==> src/rtl/mips_pkg.sv <==
// Shared MIPS pipeline types: access sizes, memory-stage FSM states and
// helpers for alignment, byte-lane enables and store-data replication.
package mips_pkg;

  localparam int unsigned DataWidth = 32;

  typedef enum logic [1:0] {
    BYTE = 2'b00,
    HALF = 2'b01,
    WORD = 2'b10
  } mem_size_t;

  typedef enum logic {
    IDLE = 1'b0,
    REQ  = 1'b1
  } memstate_t;

  // Size 2'b11 falls into the default arm and is handled as a word.
  function automatic logic is_misaligned(logic [1:0] size, logic [1:0] lo);
    case (size)
      BYTE:    return 1'b0;
      HALF:    return lo[0];
      default: return lo != 2'b00;
    endcase
  endfunction

  function automatic logic [3:0] byte_enable(logic [1:0] size, logic [1:0] lo);
    case (size)
      BYTE:    return 4'b0001 << lo;
      HALF:    return lo[1] ? 4'b1100 : 4'b0011;
      default: return 4'b1111;
    endcase
  endfunction

  function automatic logic [DataWidth-1:0] store_data(logic [1:0] size,
                                                      logic [DataWidth-1:0] wd);
    case (size)
      BYTE:    return {4{wd[7:0]}};
      HALF:    return {2{wd[15:0]}};
      default: return wd;
    endcase
  endfunction

endpackage

==> src/rtl/load_align.sv <==
// Extracts the addressed byte/half from a read word and extends it to 32 bits.
module load_align
  import mips_pkg::*;
(
  input  logic [DataWidth-1:0] rdata,
  input  logic [1:0]           addr,
  input  logic [1:0]           size,
  input  logic                 sign_ext,
  output logic [DataWidth-1:0] result
);

  logic [7:0]  byte_sel;
  logic [15:0] half_sel;

  always_comb begin
    byte_sel = 8'h00;
    case (addr)
      2'b00: byte_sel = rdata[7:0];
      2'b01: byte_sel = rdata[15:8];
      2'b10: byte_sel = rdata[23:16];
      2'b11: byte_sel = rdata[31:24];
      default: byte_sel = 8'h00;
    endcase
    half_sel = addr[1] ? rdata[31:16] : rdata[15:0];

    case (size)
      BYTE:    result = {{24{sign_ext & byte_sel[7]}}, byte_sel};
      HALF:    result = {{16{sign_ext & half_sel[15]}}, half_sel};
      default: result = rdata;
    endcase
  end

endmodule

==> src/rtl/stage_memory.sv <==
// MEM pipeline stage: issues one data-memory request per load/store, stalls
// upstream until the ack, and registers the MEM/WB outputs.
module stage_memory
  import mips_pkg::*;
(
  input  logic                 clk,
  input  logic                 rst_n,
  input  logic                 valid_in,
  input  logic                 memread,
  input  logic                 memwrite,
  input  logic                 memtoreg_in,
  input  logic                 regwrite_in,
  input  logic [1:0]           size,
  input  logic                 sign_ext,
  input  logic [4:0]           writereg_in,
  input  logic [DataWidth-1:0] aluresult_in,
  input  logic [DataWidth-1:0] writedata_in,
  output logic                 stall,
  output logic                 dmem_req,
  output logic                 dmem_we,
  output logic [DataWidth-1:0] dmem_addr,
  output logic [DataWidth-1:0] dmem_wdata,
  output logic [3:0]           dmem_be,
  input  logic                 dmem_ack,
  input  logic [DataWidth-1:0] dmem_rdata,
  output logic                 valid_out,
  output logic                 memtoreg,
  output logic                 regwrite,
  output logic                 misalign,
  output logic [4:0]           writereg,
  output logic [DataWidth-1:0] aluresult,
  output logic [DataWidth-1:0] readdata
);

  memstate_t            state;
  logic [1:0]           size_q;
  logic [1:0]           lo_q;
  logic                 sign_ext_q;
  logic                 is_mem;
  logic                 misaligned;
  logic                 memop;
  logic [DataWidth-1:0] load_data;

  assign is_mem     = valid_in & (memread | memwrite);
  assign misaligned = is_misaligned(size, aluresult_in[1:0]);
  assign memop      = is_mem & ~misaligned;

  // Gated by rst_n so stall is low throughout an asynchronous reset.
  assign stall = rst_n & ((state == IDLE) ? memop : ~dmem_ack);

  load_align u_load_align (
    .rdata    (dmem_rdata),
    .addr     (lo_q),
    .size     (size_q),
    .sign_ext (sign_ext_q),
    .result   (load_data)
  );

  always_ff @(posedge clk or negedge rst_n) begin
    if (!rst_n) begin
      state      <= IDLE;
      size_q     <= 2'b00;
      lo_q       <= 2'b00;
      sign_ext_q <= 1'b0;
      dmem_req   <= 1'b0;
      dmem_we    <= 1'b0;
      dmem_addr  <= '0;
      dmem_wdata <= '0;
      dmem_be    <= 4'b0000;
      valid_out  <= 1'b0;
      memtoreg   <= 1'b0;
      regwrite   <= 1'b0;
      misalign   <= 1'b0;
      writereg   <= 5'd0;
      aluresult  <= '0;
      readdata   <= '0;
    end else begin
      aluresult <= aluresult_in;
      writereg  <= writereg_in;
      memtoreg  <= memtoreg_in;
      // Stall edges load a bubble so writeback never commits an entry twice.
      valid_out <= 1'b0;
      regwrite  <= 1'b0;
      misalign  <= 1'b0;
      readdata  <= '0;
      case (state)
        IDLE: begin
          if (memop) begin
            state      <= REQ;
            dmem_req   <= 1'b1;
            dmem_we    <= memwrite;
            dmem_addr  <= {aluresult_in[DataWidth-1:2], 2'b00};
            dmem_wdata <= store_data(size, writedata_in);
            dmem_be    <= byte_enable(size, aluresult_in[1:0]);
            size_q     <= size;
            lo_q       <= aluresult_in[1:0];
            sign_ext_q <= sign_ext;
          end else begin
            valid_out <= valid_in;
            regwrite  <= valid_in & regwrite_in & ~is_mem;
            misalign  <= is_mem & misaligned;
          end
        end
        REQ: begin
          if (dmem_ack) begin
            state     <= IDLE;
            dmem_req  <= 1'b0;
            dmem_we   <= 1'b0;
            valid_out <= 1'b1;
            regwrite  <= regwrite_in & ~dmem_we;
            readdata  <= dmem_we ? '0 : load_data;
          end
        end
        default: state <= IDLE;
      endcase
    end
  end

endmodule

==> config.mk <==
export PLATFORM = ihp-sg13g2
export DESIGN_NAME = stage_memory
export DESIGN_NICKNAME = d
export VERILOG_FILES = /design/src/rtl/mips_pkg.sv /design/src/rtl/load_align.sv /design/src/rtl/stage_memory.sv
export SDC_FILE = /design/constraint.sdc
export NUM_CORES = 1
export LEC_CHECK = 0
export BUFFER_PORTS_ARGS = -buffer_cell sg13g2_buf_4
export CAP_MARGIN = 30
export CORE_UTILIZATION = 49
export DETAILED_ROUTE_END_ITERATION = 8
export GPL_TIMING_DRIVEN = 1
export MAX_ROUTING_LAYER = Metal4
export PLACE_DENSITY = 0.91
export SYNTH_ARGS = -nofsm -noshare
export SYNTH_HDL_FRONTEND = slang
export SYNTH_SLANG_ARGS = --single-unit
==> constraint.sdc <==
create_clock -name clk -period 1.2 [get_ports clk]
set_input_delay 0.24 -clock clk [delete_from_list [all_inputs] [get_ports clk]]
set_output_delay 0.24 -clock clk [all_outputs]
set_load 0.05 [all_outputs]
; ---- Yosys cells after proc, flatten, opt, wreduce, memory -nomap -nowiden
; Index checks and enable logic that the tools add are counted.
[totals]
ff_bits = 147
latchBits = 0
ramBits = 0
rom_bits = 0
inputBits = 112
out_inout_bits = 144
word_cells = 72
n_memories = 0
[op_classes]
addsub = 0
mul = 0
n_div = 0
order_cmp = 0
eq_ne = 7
shift = 1
muxes = 27
n_bitwise = 15
n_reduce_logical = 6
[ops]
columns = operator, n
row1 = case mux 32 bit (2 select lines), 2
row2 = two-way mux 32 bit, 3
row3 = case mux 8 bit (4 select lines), 1
row4 = two-way mux 16 bit, 1
row5 = two-way mux 1 bit, 12
row6 = case mux 1 bit (2 select lines), 6
row7 = bitwise AND 1 bit, 9
row8 = case mux 4 bit (2 select lines), 1
row9 = "== test 2 x 1 -> 1 bit, second input constant", 3
row10 = logical NOT 2 bit, 3
row11 = inverter 1 bit, 5
row12 = "== test 2 bit, second input constant", 2
row13 = two-way mux 4 bit, 1
row14 = "!= test 2 bit, second input constant", 2
row15 = AND reduction 2 bit, 2
row16 = "<< shifter 1 x 2 -> 4 bit, first input constant", 1
row17 = nonzero test 2 bit, 1
row18 = bitwise OR 1 bit, 1

; ---- Depth between registers and ports, before layout
; Gate-level depths: netlist (run 1).
[logic_depth]
word_depth = 7
mapped_depth = 8
depth_no_buf = 4

; ---- Hierarchy
; From an unflattened synthesis (run 1), not the netlist that was laid out.
[unflattened]
cells_unflattened = 488
hier_area_um2 = 11322.9
[by_module_without_submodules]
columns = mod, instances, cells_each, area_per_inst_um2, seq_area_each_um2
row1 = stage_memory, 1, 384, 10102.6, 7201.4
row2 = load_align, 1, 104, 1220.3, 0.0

; ---- Least setup slack after synthesis (run 1)
; No wires, ideal clock.
[synth_timing]
path_kind = input to output
from = in aluresult_in[0]
to = out stall
arrival_ps = 1004
required_time_ps = 960
slack_ps = -44
path_stages = 7
n_path_buf = 3
cell_sequence = buf_8 > o21ai_1 > nand4_1 > buf_4 > buf_8 > o21ai_1 > and2_1
[synth_between]
elab_chain_cells = 6
[synth_rtl]
columns = item, line
row1 = from (decl), stage_memory.sv:16  ; input logic [DataWidth-1:0] aluresult_in,
row2 = nonzero test 2 bit, mips_pkg.sv:23  ; default: return lo != 2'b00;
row3 = case mux 1 bit (2 select lines) *, mips_pkg.sv:20  ; case (size)
row4 = inverter 1 bit *, stage_memory.sv:46  ; assign memop = is_mem & ~misaligned;
row5 = bitwise AND 1 bit *, stage_memory.sv:46
row6 = two-way mux 1 bit *, stage_memory.sv:49  ; assign stall = rst_n & ((state == IDLE) ? memop : ~dmem_ack);
row7 = bitwise AND 1 bit *, stage_memory.sv:49
row8 = to (decl), stage_memory.sv:18  ; output logic stall,
; Every way passes the cells marked *; elsewhere a longest branch is shown, timed or not.

; ---- Final worst setup path (run 1)
[layout_timing]
from = reg state
to = out stall
[layout_between]
elab_chain_cells = 2
[layout_rtl]
columns = item, line
row1 = from (decl), stage_memory.sv:35  ; memstate_t state;
row2 = from (signal assigned), stage_memory.sv:61  ; state <= IDLE;
row3 = from (signal assigned), stage_memory.sv:89  ; state <= REQ;
row4 = from (signal assigned), stage_memory.sv:106  ; state <= IDLE;
row5 = two-way mux 1 bit, stage_memory.sv:49
row6 = bitwise AND 1 bit, stage_memory.sv:49
; Every way passes these cells.

==> results of run 1 <==
## metrics by stage
step                worst slack (ns)  total power [mW]  cells
global placement             -0.0551              11.5    794
detailed placement            -0.113              11.6    794
finish                        -0.171              17.6    908
floorplan                    0.00201              10.0    493
CTS                          -0.0866              17.5    907
global route                  -0.230              18.1    908
## synthesized netlist by cell type (all sizes together)
master  count  area [um2]
a21o       15         191
a21oi      58         526
a22oi      16         174
and2        6        54.4
buf        39         432
dfrbpq    147        7200
inv         4        21.8
mux2       56        1020
mux4        1        38.1
nand2      54         392
nand2b      2        18.1
nand3       8        72.6
nand3b      1        12.7
nand4       2        21.8
nor2        4        32.7
nor2b      36         327
nor3        2        18.1
nor4        1        10.9
o21ai      33         299
or2         5        45.4
tielo       1        7.26
xor2        1        14.5
## worst register-to-register path, stage delays in order (launching register included)
cell,delay [ns]
dfrbpq_2,0.19
nor2b_2,0.07
nand4_1,0.13
o21ai_1,0.11
buf_1,0.10
buf_1,0.06
buf_1,0.06
buf_1,0.06
buf_1,0.06
buf_1,0.06
buf_1,0.07
buf_1,0.06
buf_1,0.06
buf_1,0.06
buf_1,0.06
## worst paths after layout
| kind | from | to | depth (start not counted) |
|---|---|---|---|
| worst max-delay path | state$_DFF_PN0_ | stall | 5 |
| worst min-delay path | regwrite_in | regwrite$_DFF_PN0_ | 2 |
| worst max register to register | state$_DFF_PN0_ | state$_DFF_PN0_ | 14 |
| worst min register to register | dmem_wdata[21]$_DFFE_PN0P_ | dmem_wdata[21]$_DFFE_PN0P_ | 2 |
| max in group asynchronous | rst_n | aluresult[12]$_DFF_PN0_ | 3 |
| min in group asynchronous | rst_n | dmem_addr[12]$_DFFE_PN0P_ | 2 |
## sequential cells by signal, summed over array words and instances (netlist names), 2 cells and up
signal,cells
dmem_wdata,32
readdata,32
aluresult,32
dmem_addr,30
lo_q,2
dmem_be,4
writereg,5
size_q,2
## power breakdown
group	switching (mW)	total (mW)	internal (mW)
clock network	1.86	5.84	3.98
logic	2.26	3.83	1.57
registers	0.352	7.94	7.59
## final cells by class
type | instances | area [um2] | area share, %
inverter | 4 | 21.8 | 0.126
clock inverter | 13 | 70.8 | 0.409
timing repair buffer | 392 | 5190 | 30.0
clock buffer | 49 | 1500 | 8.70
tie | 2 | 14.5 | 0.0840
sequential | 147 | 7200 | 41.7
multi-input combinational | 301 | 3270 | 19.0
## cell usage in the layout, fill, tap and decap left out, drive strengths merged, types with 2 or more instances in the layout
cell type    count
nor3             2
mux2            56
a22oi           16
nor2b           36
a21o            15
o21ai           33
dlygate4sd3     36
or2              5
nor2             4
inv             17
nand2           54
and2             6
dfrbpq         147
nand3            8
nand4            2
nand2b           2
a21oi           58
tielo            2
buf            405
## kinds of logic after synthesis
logic type,share of synthesized area (%)
DFF,65.9
AOI/OAI and AO/OA,10.9
and+or+nand+nor,9.20
muxes,9.65
buffers and inverters,4.15
xor gates and xnor gates,0.133
other,0.0664
## what timing repair did
| item | CTS | global route |
|---|---|---|
| setup endpoints to repair | 1 | 19 |
| hold endpoints to repair | 36 | 0 |
| setup buffers | 15 | 2 |
| resized for setup | 3 | 8 |
| pin swaps | 1 | 1 |
| hold buffers | 36 | 0 |
## per-layer routing
layer / global-route usage (%) / share of wire [%] / vias to the layer above
Metal1: - / - / 2634
Metal4: 1.02 / 6.1 / 0
Metal5: - / 0 / -
Metal3: 18.2 / 40 / 282
Metal2: 34.8 / 53 / 2693
==> results.toml, run 1 <==
[sta]
max_freq_mhz = 729
period_share_pct = 114
drv_slew = 0
finClkSkew_ns = 0.00894
slew_headroom_pct = 86.2
fanout_violations = 1
whs_ns = 0.0341
tns_ns = -0.303
fin_crit_ns = 1.37
worst_pin_slew_ns = 0.347
timing.final.ws_setup_ns = -0.171
hold_violations = 0
setup_viol = 2
rsz0062_at_grt = "true"

[route]
ant_nets = 0
wl_metal4_mm = 2.04
post-route-drc-count = 0
routed_via_density = 6.18
drtIter0Drc = 449
wl_mm = 33.6
wl_metal3_mm = 13.6
wl_metal2_mm = 18.0
num_vias = 5609
dr.pass1.iters = 6
wl_per_cell_um = 37.0

[clock_tree]
clock-sinks = 147
cts_max_level = 5
cts_buffers = 49
tritoncts = "built"
clockBufferDepth = 3
clock_latency_ns = 0.37
clkTransAtPathRegs_ns = 0.03
root_buffer = "buf_8"

[grt]
grt_pass1_vias = 5725
antenna_found_initial = 0
grt_pass1_wl_mm = 48.1
overflow = 0
grt_usage_pct = 18.0
grt_start_max_net_pins = 17

[yosys]
synthDistinctLibCells = 26
seq_area_frac_synth_pct = 65.9
synth-seq-cells = 147
netlist_instances = 492
postSynthAreaPerCell_um2 = 22.2
ys_warn_count = 1
netlist_area_mm2 = 0.0109

[layout]
nets = 1009
drive_above_1_share_pct = 37.9
n_fill_cell = 727
area_growth_pct = 58.2
post-route-util_pct = 78.8
fin_area_mm2 = 0.0173
n_antenna_cell = 0

[min_path]
hold_path_class = "primary input to register"

[critical_path]
cp.arrival_ns = 1.13
path_cells = "nor2b_2 -> nand4_1 -> o21ai_1 -> and2_2 -> buf_8"
cp_max_fo = 3
path_buf_inv = 1
worstSetupPathType = "register to output pin"
critical_path.startpoint_type = "register"
r2r_setup_slack_ns = -0.13
slowest_delay_ns = 0.19
cp_slowest_cell = "dfrbpq_2"
cp_top_family = "simple AND/OR/NAND/NOR gates"
endpoint_kind = "output pin"
critPathRequiredTime_ns = 0.96

[floorplanning]
nWellTaps = 0
initial_core_util_pct = 49.8
die_y_um = 184
die_x_um = 184
fp-row-count = 39
die_area_mm2 = 0.0340
io_pins = 256
design.core.area_mm2 = 0.0219

[outcome]
violations = "max-fanout violations, negative setup slack"
status = "finished with violations"

[power_and_ir_drop]
peakVddDrop_mv = 22.1
power.density_mw_per_mm2 = 1020
p_leak_nw = 499

[placed_design]
dpl.hpwl_mm = 22.9
port_buffers = 253
dpl_cell_area_mm2 = 0.0150
gp_congestion = 0.714

[job]
cap_violations = 0
Power figures use the tool's default switching activity.
==> inputs of run 2 (changes only) <==
Settings changed: ABC_AREA set to 1, CORE_UTILIZATION 49 to 53, PLACE_DENSITY 0.91 to 0.95.
Clock period 1.2 ns to 1.61 ns, I/O delays scaled along.
==> results.toml, run 2 <==
[floorplanning]
fp-row-count = 37
nWellTaps = 0
die_x_um = 176
die_y_um = 176
initial_core_util_pct = 53.7
die_area_mm2 = 0.0311
design.core.area_mm2 = 0.0197
io_pins = 256

[route]
maxUsedRoutingLayer = "Metal4"
wl_metal2_mm = 15.9
wl_metal4_mm = 2.07
ant_nets = 0
routed_via_density = 6.11
dr.pass1.iters = 4
drtIter0Drc = 376
num_vias = 5611
wl_metal3_mm = 11.3
wl_mm = 29.3
post-route-drc-count = 0
wl_per_cell_um = 31.9

[min_path]
hold_path_class = "primary input to register"

[layout]
n_antenna_cell = 0
post-route-util_pct = 81.4
final_common_cell = "buf_4"
reg_top3 = "aluresult x32, dmem_wdata x32, readdata x32"
area_growth_pct = 51.6
nets = 1019
n_fill_cell = 652
final_cell_mix = "254 x buf_4, 147 x dfrbpq_1, 116 x nand2_1"
drive_above_1_share_pct = 34.4

[sta]
setup_viol = 0
worst_pin_slew_ns = 0.394
rsz0062_at_grt = "false"
tns_ns = 0
slew_headroom_pct = 84.3
fin_crit_ns = 1.50
max_freq_mhz = 669
drv_slew = 0
finClkSkew_ns = 0.00905
fanout_violations = 1
hold_violations = 0
period_share_pct = 92.9

[critical_path]
cp_slowest_cell = "dfrbpq_1"
endpoint_kind = "output pin"
cpMostUsedCell = "nand2_1"
worstSetupPathType = "register to output pin"
critical_path.startpoint_type = "register"
critPathRequiredTime_ns = 1.29
slowest_delay_ns = 0.17
cp_max_fo = 3
cp.arrival_ns = 1.17
r2r_setup_slack_ns = 0.29
path_cells = "inv_1 -> nand2_1 -> a21oi_1 -> nand2_1 -> o21ai_1 -> and2_1 -> buf_4"

[job]
cap_violations = 0

[grt]
grt_pass1_vias = 5576
antenna_found_initial = 0
grt_usage_pct = 17.4
overflow = 0
grt_start_max_net_pins = 17
grt_pass1_wl_mm = 43.4

[power_and_ir_drop]
p_leak_nw = 412
internal_power_mw = 9.41
combPwrFrac_pct = 19.2
power.density_mw_per_mm2 = 778
p_switching_mw = 3.09
peakVddDrop_mv = 15.2
clkPwrFrac_pct = 34.2
p_sw_share_pct = 24.7
seq_power_share_pct = 46.6

[yosys]
post-synth-top-count-cell = "dfrbpq_1"
synthFlopType = "dfrbpq_1"
seq_area_frac_synth_pct = 67.9
synth_top_area_cell = "dfrbpq_1"
synth_common_cells = "147 x dfrbpq_1, 116 x nand2_1, 87 x o21ai_1, 65 x inv_1, 54 x a21oi_1"
synth_top_area_share_pct = 67.9
synthDistinctLibCells = 24
synthTopCellsByArea = "dfrbpq_1 68%, nand2_1 7.9%, o21ai_1 7.4%"
postSynthAreaPerCell_um2 = 18.8
synth-seq-cells = 147
netlist_instances = 565
netlist_area_mm2 = 0.0106
ys_warn_count = 1

[placed_design]
dpl.hpwl_mm = 21.9
gp_congestion = 0.716
port_buffers = 253

[clock_tree]
tritoncts = "built"
root_buffer = "buf_8"
cts_resized = 0
holdBufCountCts = 0
clockBufferDepth = 3
cts_max_level = 5
cts_buffers = 49
clkTransAtPathRegs_ns = 0.03
clock-sinks = 147
postCtsSetupRepairBufs = 0
clock_latency_ns = 0.37

[outcome]
violations = "max-fanout violations"
status = "finished with violations"
==> run 2: cell count changes after synthesis, moves of 14 or more <==
cell | previous run | this run
nand2_1 | 54 | 116
nor2_1 | 3 | 27
o21ai_1 | 33 | 87
a21o_1 | 15 | 1
mux2_1 | 56 | 0
inv_1 | 4 | 65
nor2b_1 | 36 | 3
==> run 2: routing by layer <==
metal / global-route usage [%] / vias to the layer above
Metal1: - / 2648
Metal5: - / -
Metal2: 34.0 / 2645
Metal3: 17.0 / 318
Metal4: 1.31 / 0
==> run 2: path summary, 6_finish.rpt <==
check / start / end / cells past startpoint
worst min register to register: dmem_wdata[14]$_DFFE_PN0P_ / dmem_wdata[14]$_DFFE_PN0P_ / 2
max in group asynchronous: rst_n / readdata[25]$_DFF_PN0_ / 4
worst max-delay path: state$_DFF_PN0_ / stall / 7
min in group asynchronous: rst_n / dmem_we$_DFFE_PN0P_ / 1
worst min-delay path: writereg_in[0] / writereg[0]$_DFF_PN0_ / 1
worst max register to register: state$_DFF_PN0_ / dmem_addr[30]$_DFFE_PN0P_ / 9
==> run 2: power by group through the flow <==
stage / Sequential (mW) / Combinational [mW] / Clock, mW
after floorplan: 6.60 / 0.510 / 0
after global placement: 5.83 / 2.28 / 0
after detailed placement: 5.85 / 2.35 / 0
after CTS: 5.82 / 2.40 / 4.29
after global routing: 5.86 / 2.53 / 4.47
final: 5.82 / 2.40 / 4.27
==> run 2: cells by family after synthesis <==
kind of cell,synth area share (%)
AO/OA/AOI/OAI,14.4
AND/OR/NAND/NOR,11.1
flip-flops,67.9
buffers and inverters,6.47
other,0.0685
==> run 2: cell type report <==
| type | count | area [um2] | area share [%] |
|---|---|---|---|
| multi-input cells | 318 | 2710 | 16.8 |
| inverters | 66 | 365 | 2.27 |
| repair buffers | 323 | 4200 | 26.2 |
| clock inverters | 13 | 70.8 | 0.440 |
| clock buffers | 49 | 1500 | 9.36 |
| flip-flops and latches | 147 | 7200 | 44.8 |
| tie cells | 2 | 14.5 | 0.0904 |
==> run 2: metrics by stage <==
stage               instance area [um2]  power, mW  hold slack [ns]  worst slack (ns)  cells
floorplan                         10600       7.11            0.278             0.139    566
global placement                  14500       8.11            0.281             0.179    856
detailed placement                14500       8.20            0.286            0.0495    856
CTS                               16100       12.5           0.0264             0.111    918
global route                      16100       12.9           0.0155            0.0122    918
finish                            16100       12.5           0.0467             0.115    918
==> run 2: worst max-delay path, delay by kind of cell (launching register included) <==
| kind | cells | cell delay (ns) |
|---|---|---|
| buffers and inverters | 2 | 0.19 |
| and+or+nand+nor | 3 | 0.28 |
| AOI/OAI and AO/OA | 2 | 0.17 |
| DFF | 1 | 0.17 |
==> inputs of run 3 (changes only) <==
Settings changed: CORE_UTILIZATION 53 to 25, PLACE_DENSITY 0.95 to 0.57.
==> results.toml, run 3 (same netlist as run 2, synthesis figures left out) <==
[outcome]
status = "finished with violations"
violations = "max-fanout violations"

[layout]
final_common_cell = "buf_4"
n_antenna_cell = 0
n_fill_cell = 2635
seq_area_mm2 = 0.00720
fin_cells = 921
fin_area_mm2 = 0.0161
nets = 1022
area_growth_pct = 51.9
drive_above_1_share_pct = 34.0
final_cell_mix = "255 x buf_4, 147 x dfrbpq_1, 116 x nand2_1"
post-route-util_pct = 38.4
multiInputGateArea_mm2 = 0.00271
reg_top3 = "aluresult x32, dmem_wdata x32, readdata x32"

[critical_path]
r2r-start = "state$_DFF_PN0_"
cp.arrival_ns = 1.16
r2r_setup_slack_ns = 0.40
reg2reg_depth = 8
worstReg2RegEnd = "size_q[1]$_DFFE_PN0P_"
endpoint_kind = "output pin"
critical_path.startpoint_type = "register"
critPathRequiredTime_ns = 1.29
worstSetupPathType = "register to output pin"
cp_max_fo = 3

[power_and_ir_drop]
combPwrFrac_pct = 18.9
clkPwrFrac_pct = 34.3
p_leak_nw = 1750
peakVddDrop_mv = 14.1
p_switching_mw = 2.98
seq_power_share_pct = 46.8
internal_power_mw = 9.41
p_sw_share_pct = 24.1
power.density_mw_per_mm2 = 770

[floorplanning]
io_pins = 256
die_y_um = 241
nWellTaps = 0
die_area_mm2 = 0.0580
design.core.area_mm2 = 0.0419
die_x_um = 241
fp-row-count = 54
initial_core_util_pct = 25.3

[sta]
rsz0062_at_grt = "false"
drv_slew = 0
finClkSkew_ns = 0.00785
slew_headroom_pct = 82.1
period_share_pct = 91.9
worst_pin_slew_ns = 0.450
max_freq_mhz = 676
tns_ns = 0
setup_viol = 0
fin_crit_ns = 1.48
hold_violations = 0
fanout_violations = 1

[clock_tree]
root_buffer = "buf_8"
cts_buffers = 49
clock_latency_ns = 0.37
clockBufferDepth = 3
clkTransAtPathRegs_ns = 0.03
tritoncts = "built"
cts_max_level = 5
clock-sinks = 147

[placed_design]
dp_cells = 857
dpl.hpwl_mm = 22.6
port_buffers = 253
gp_congestion = 0.715
dpl_cell_area_mm2 = 0.0145

[route]
wl_metal2_mm = 14.3
wl_metal4_um = 359
wl_per_cell_um = 30.1
wl_mm = 27.7
dr.pass1.iters = 4
num_vias = 4989
drtIter0Drc = 181
routed_via_density = 5.42
ant_nets = 0
post-route-drc-count = 0
wl_metal3_mm = 13.1

[grt]
grt_usage_pct = 8.85
grt_pass1_wl_mm = 41.1
grt_pass1_vias = 5387
grt_start_max_net_pins = 17
antenna_found_initial = 0
overflow = 0

[min_path]
min_to = "memtoreg$_DFF_PN0_"
hp-start = "memtoreg_in"
hold_depth = 1
hold_path_class = "primary input to register"

[job]
cap_violations = 0
[run 3: cell type report]
type | count | area share, %
timing repair buffer | 326 | 26.4
sequential | 147 | 44.7
multi-input combinational | 318 | 16.8
clock buffer | 49 | 9.34
inverter | 66 | 2.26
tie | 2 | 0.0901
clock inverter | 13 | 0.439
[run 3: critical path, cell delays in order, from the launching register on]
cell	delay [ns]
dfrbpq_1	0.17
inv_1	0.06
nand2_1	0.07
a21oi_1	0.09
nand2_1	0.08
o21ai_1	0.07
and2_1	0.11
buf_4	0.12
[run 3: power groups by stage]
stage	Clock (mW)	Sequential (mW)	Combinational (mW)
floorplan	0	6.60	0.510
global placement	0	5.84	2.36
detailed placement	0	5.84	2.38
CTS	4.33	5.81	2.38
global route	4.53	5.85	2.52
finish	4.25	5.80	2.35
[run 3: worst max-delay path by stage]
| stage | depth (start not counted) | end | from |
|---|---|---|---|
| after floorplan | 9 | stall | size[1] |
| after global placement | 9 | dmem_be[0]$_DFFE_PN0P_ | size[0] |
| after detailed placement | 9 | dmem_addr[29]$_DFFE_PN0P_ | size[0] |
| after CTS | 7 | stall | state$_DFF_PN0_ |
| after global routing | 7 | stall | state$_DFF_PN0_ |
| final | 7 | stall | state$_DFF_PN0_ |
[run 3: metrics by stage]
| step | hold WS, ns | total power, mW | setup slack, ns |
|---|---|---|---|
| 4_1_cts | 0.0123 | 12.5 | 0.105 |
| 5_1_grt | 0.00375 | 12.9 | 0.00368 |
| 3_5_place_dp | 0.284 | 8.22 | 0.156 |
| 6_report | 0.0460 | 12.4 | 0.131 |
| 2_1_floorplan | 0.278 | 7.11 | 0.139 |
| 3_3_place_gp | 0.281 | 8.21 | 0.185 |
[run 3: layer usage]
metal / share of wire, % / vias up / track usage [%]
Metal5: 0 / - / -
Metal4: 1.3 / 0 / 0
Metal3: 47 / 43 / 10.9
Metal2: 51 / 2279 / 15.1
Metal1: - / 2667 / -
[run 3: timing repair]
item                       4_1_cts  5_1_grt
resized for setup                0        0
hold endpoints to repair         0        2
setup endpoints to repair        0        0
setup buffers                    0        0
hold buffers                     0        2
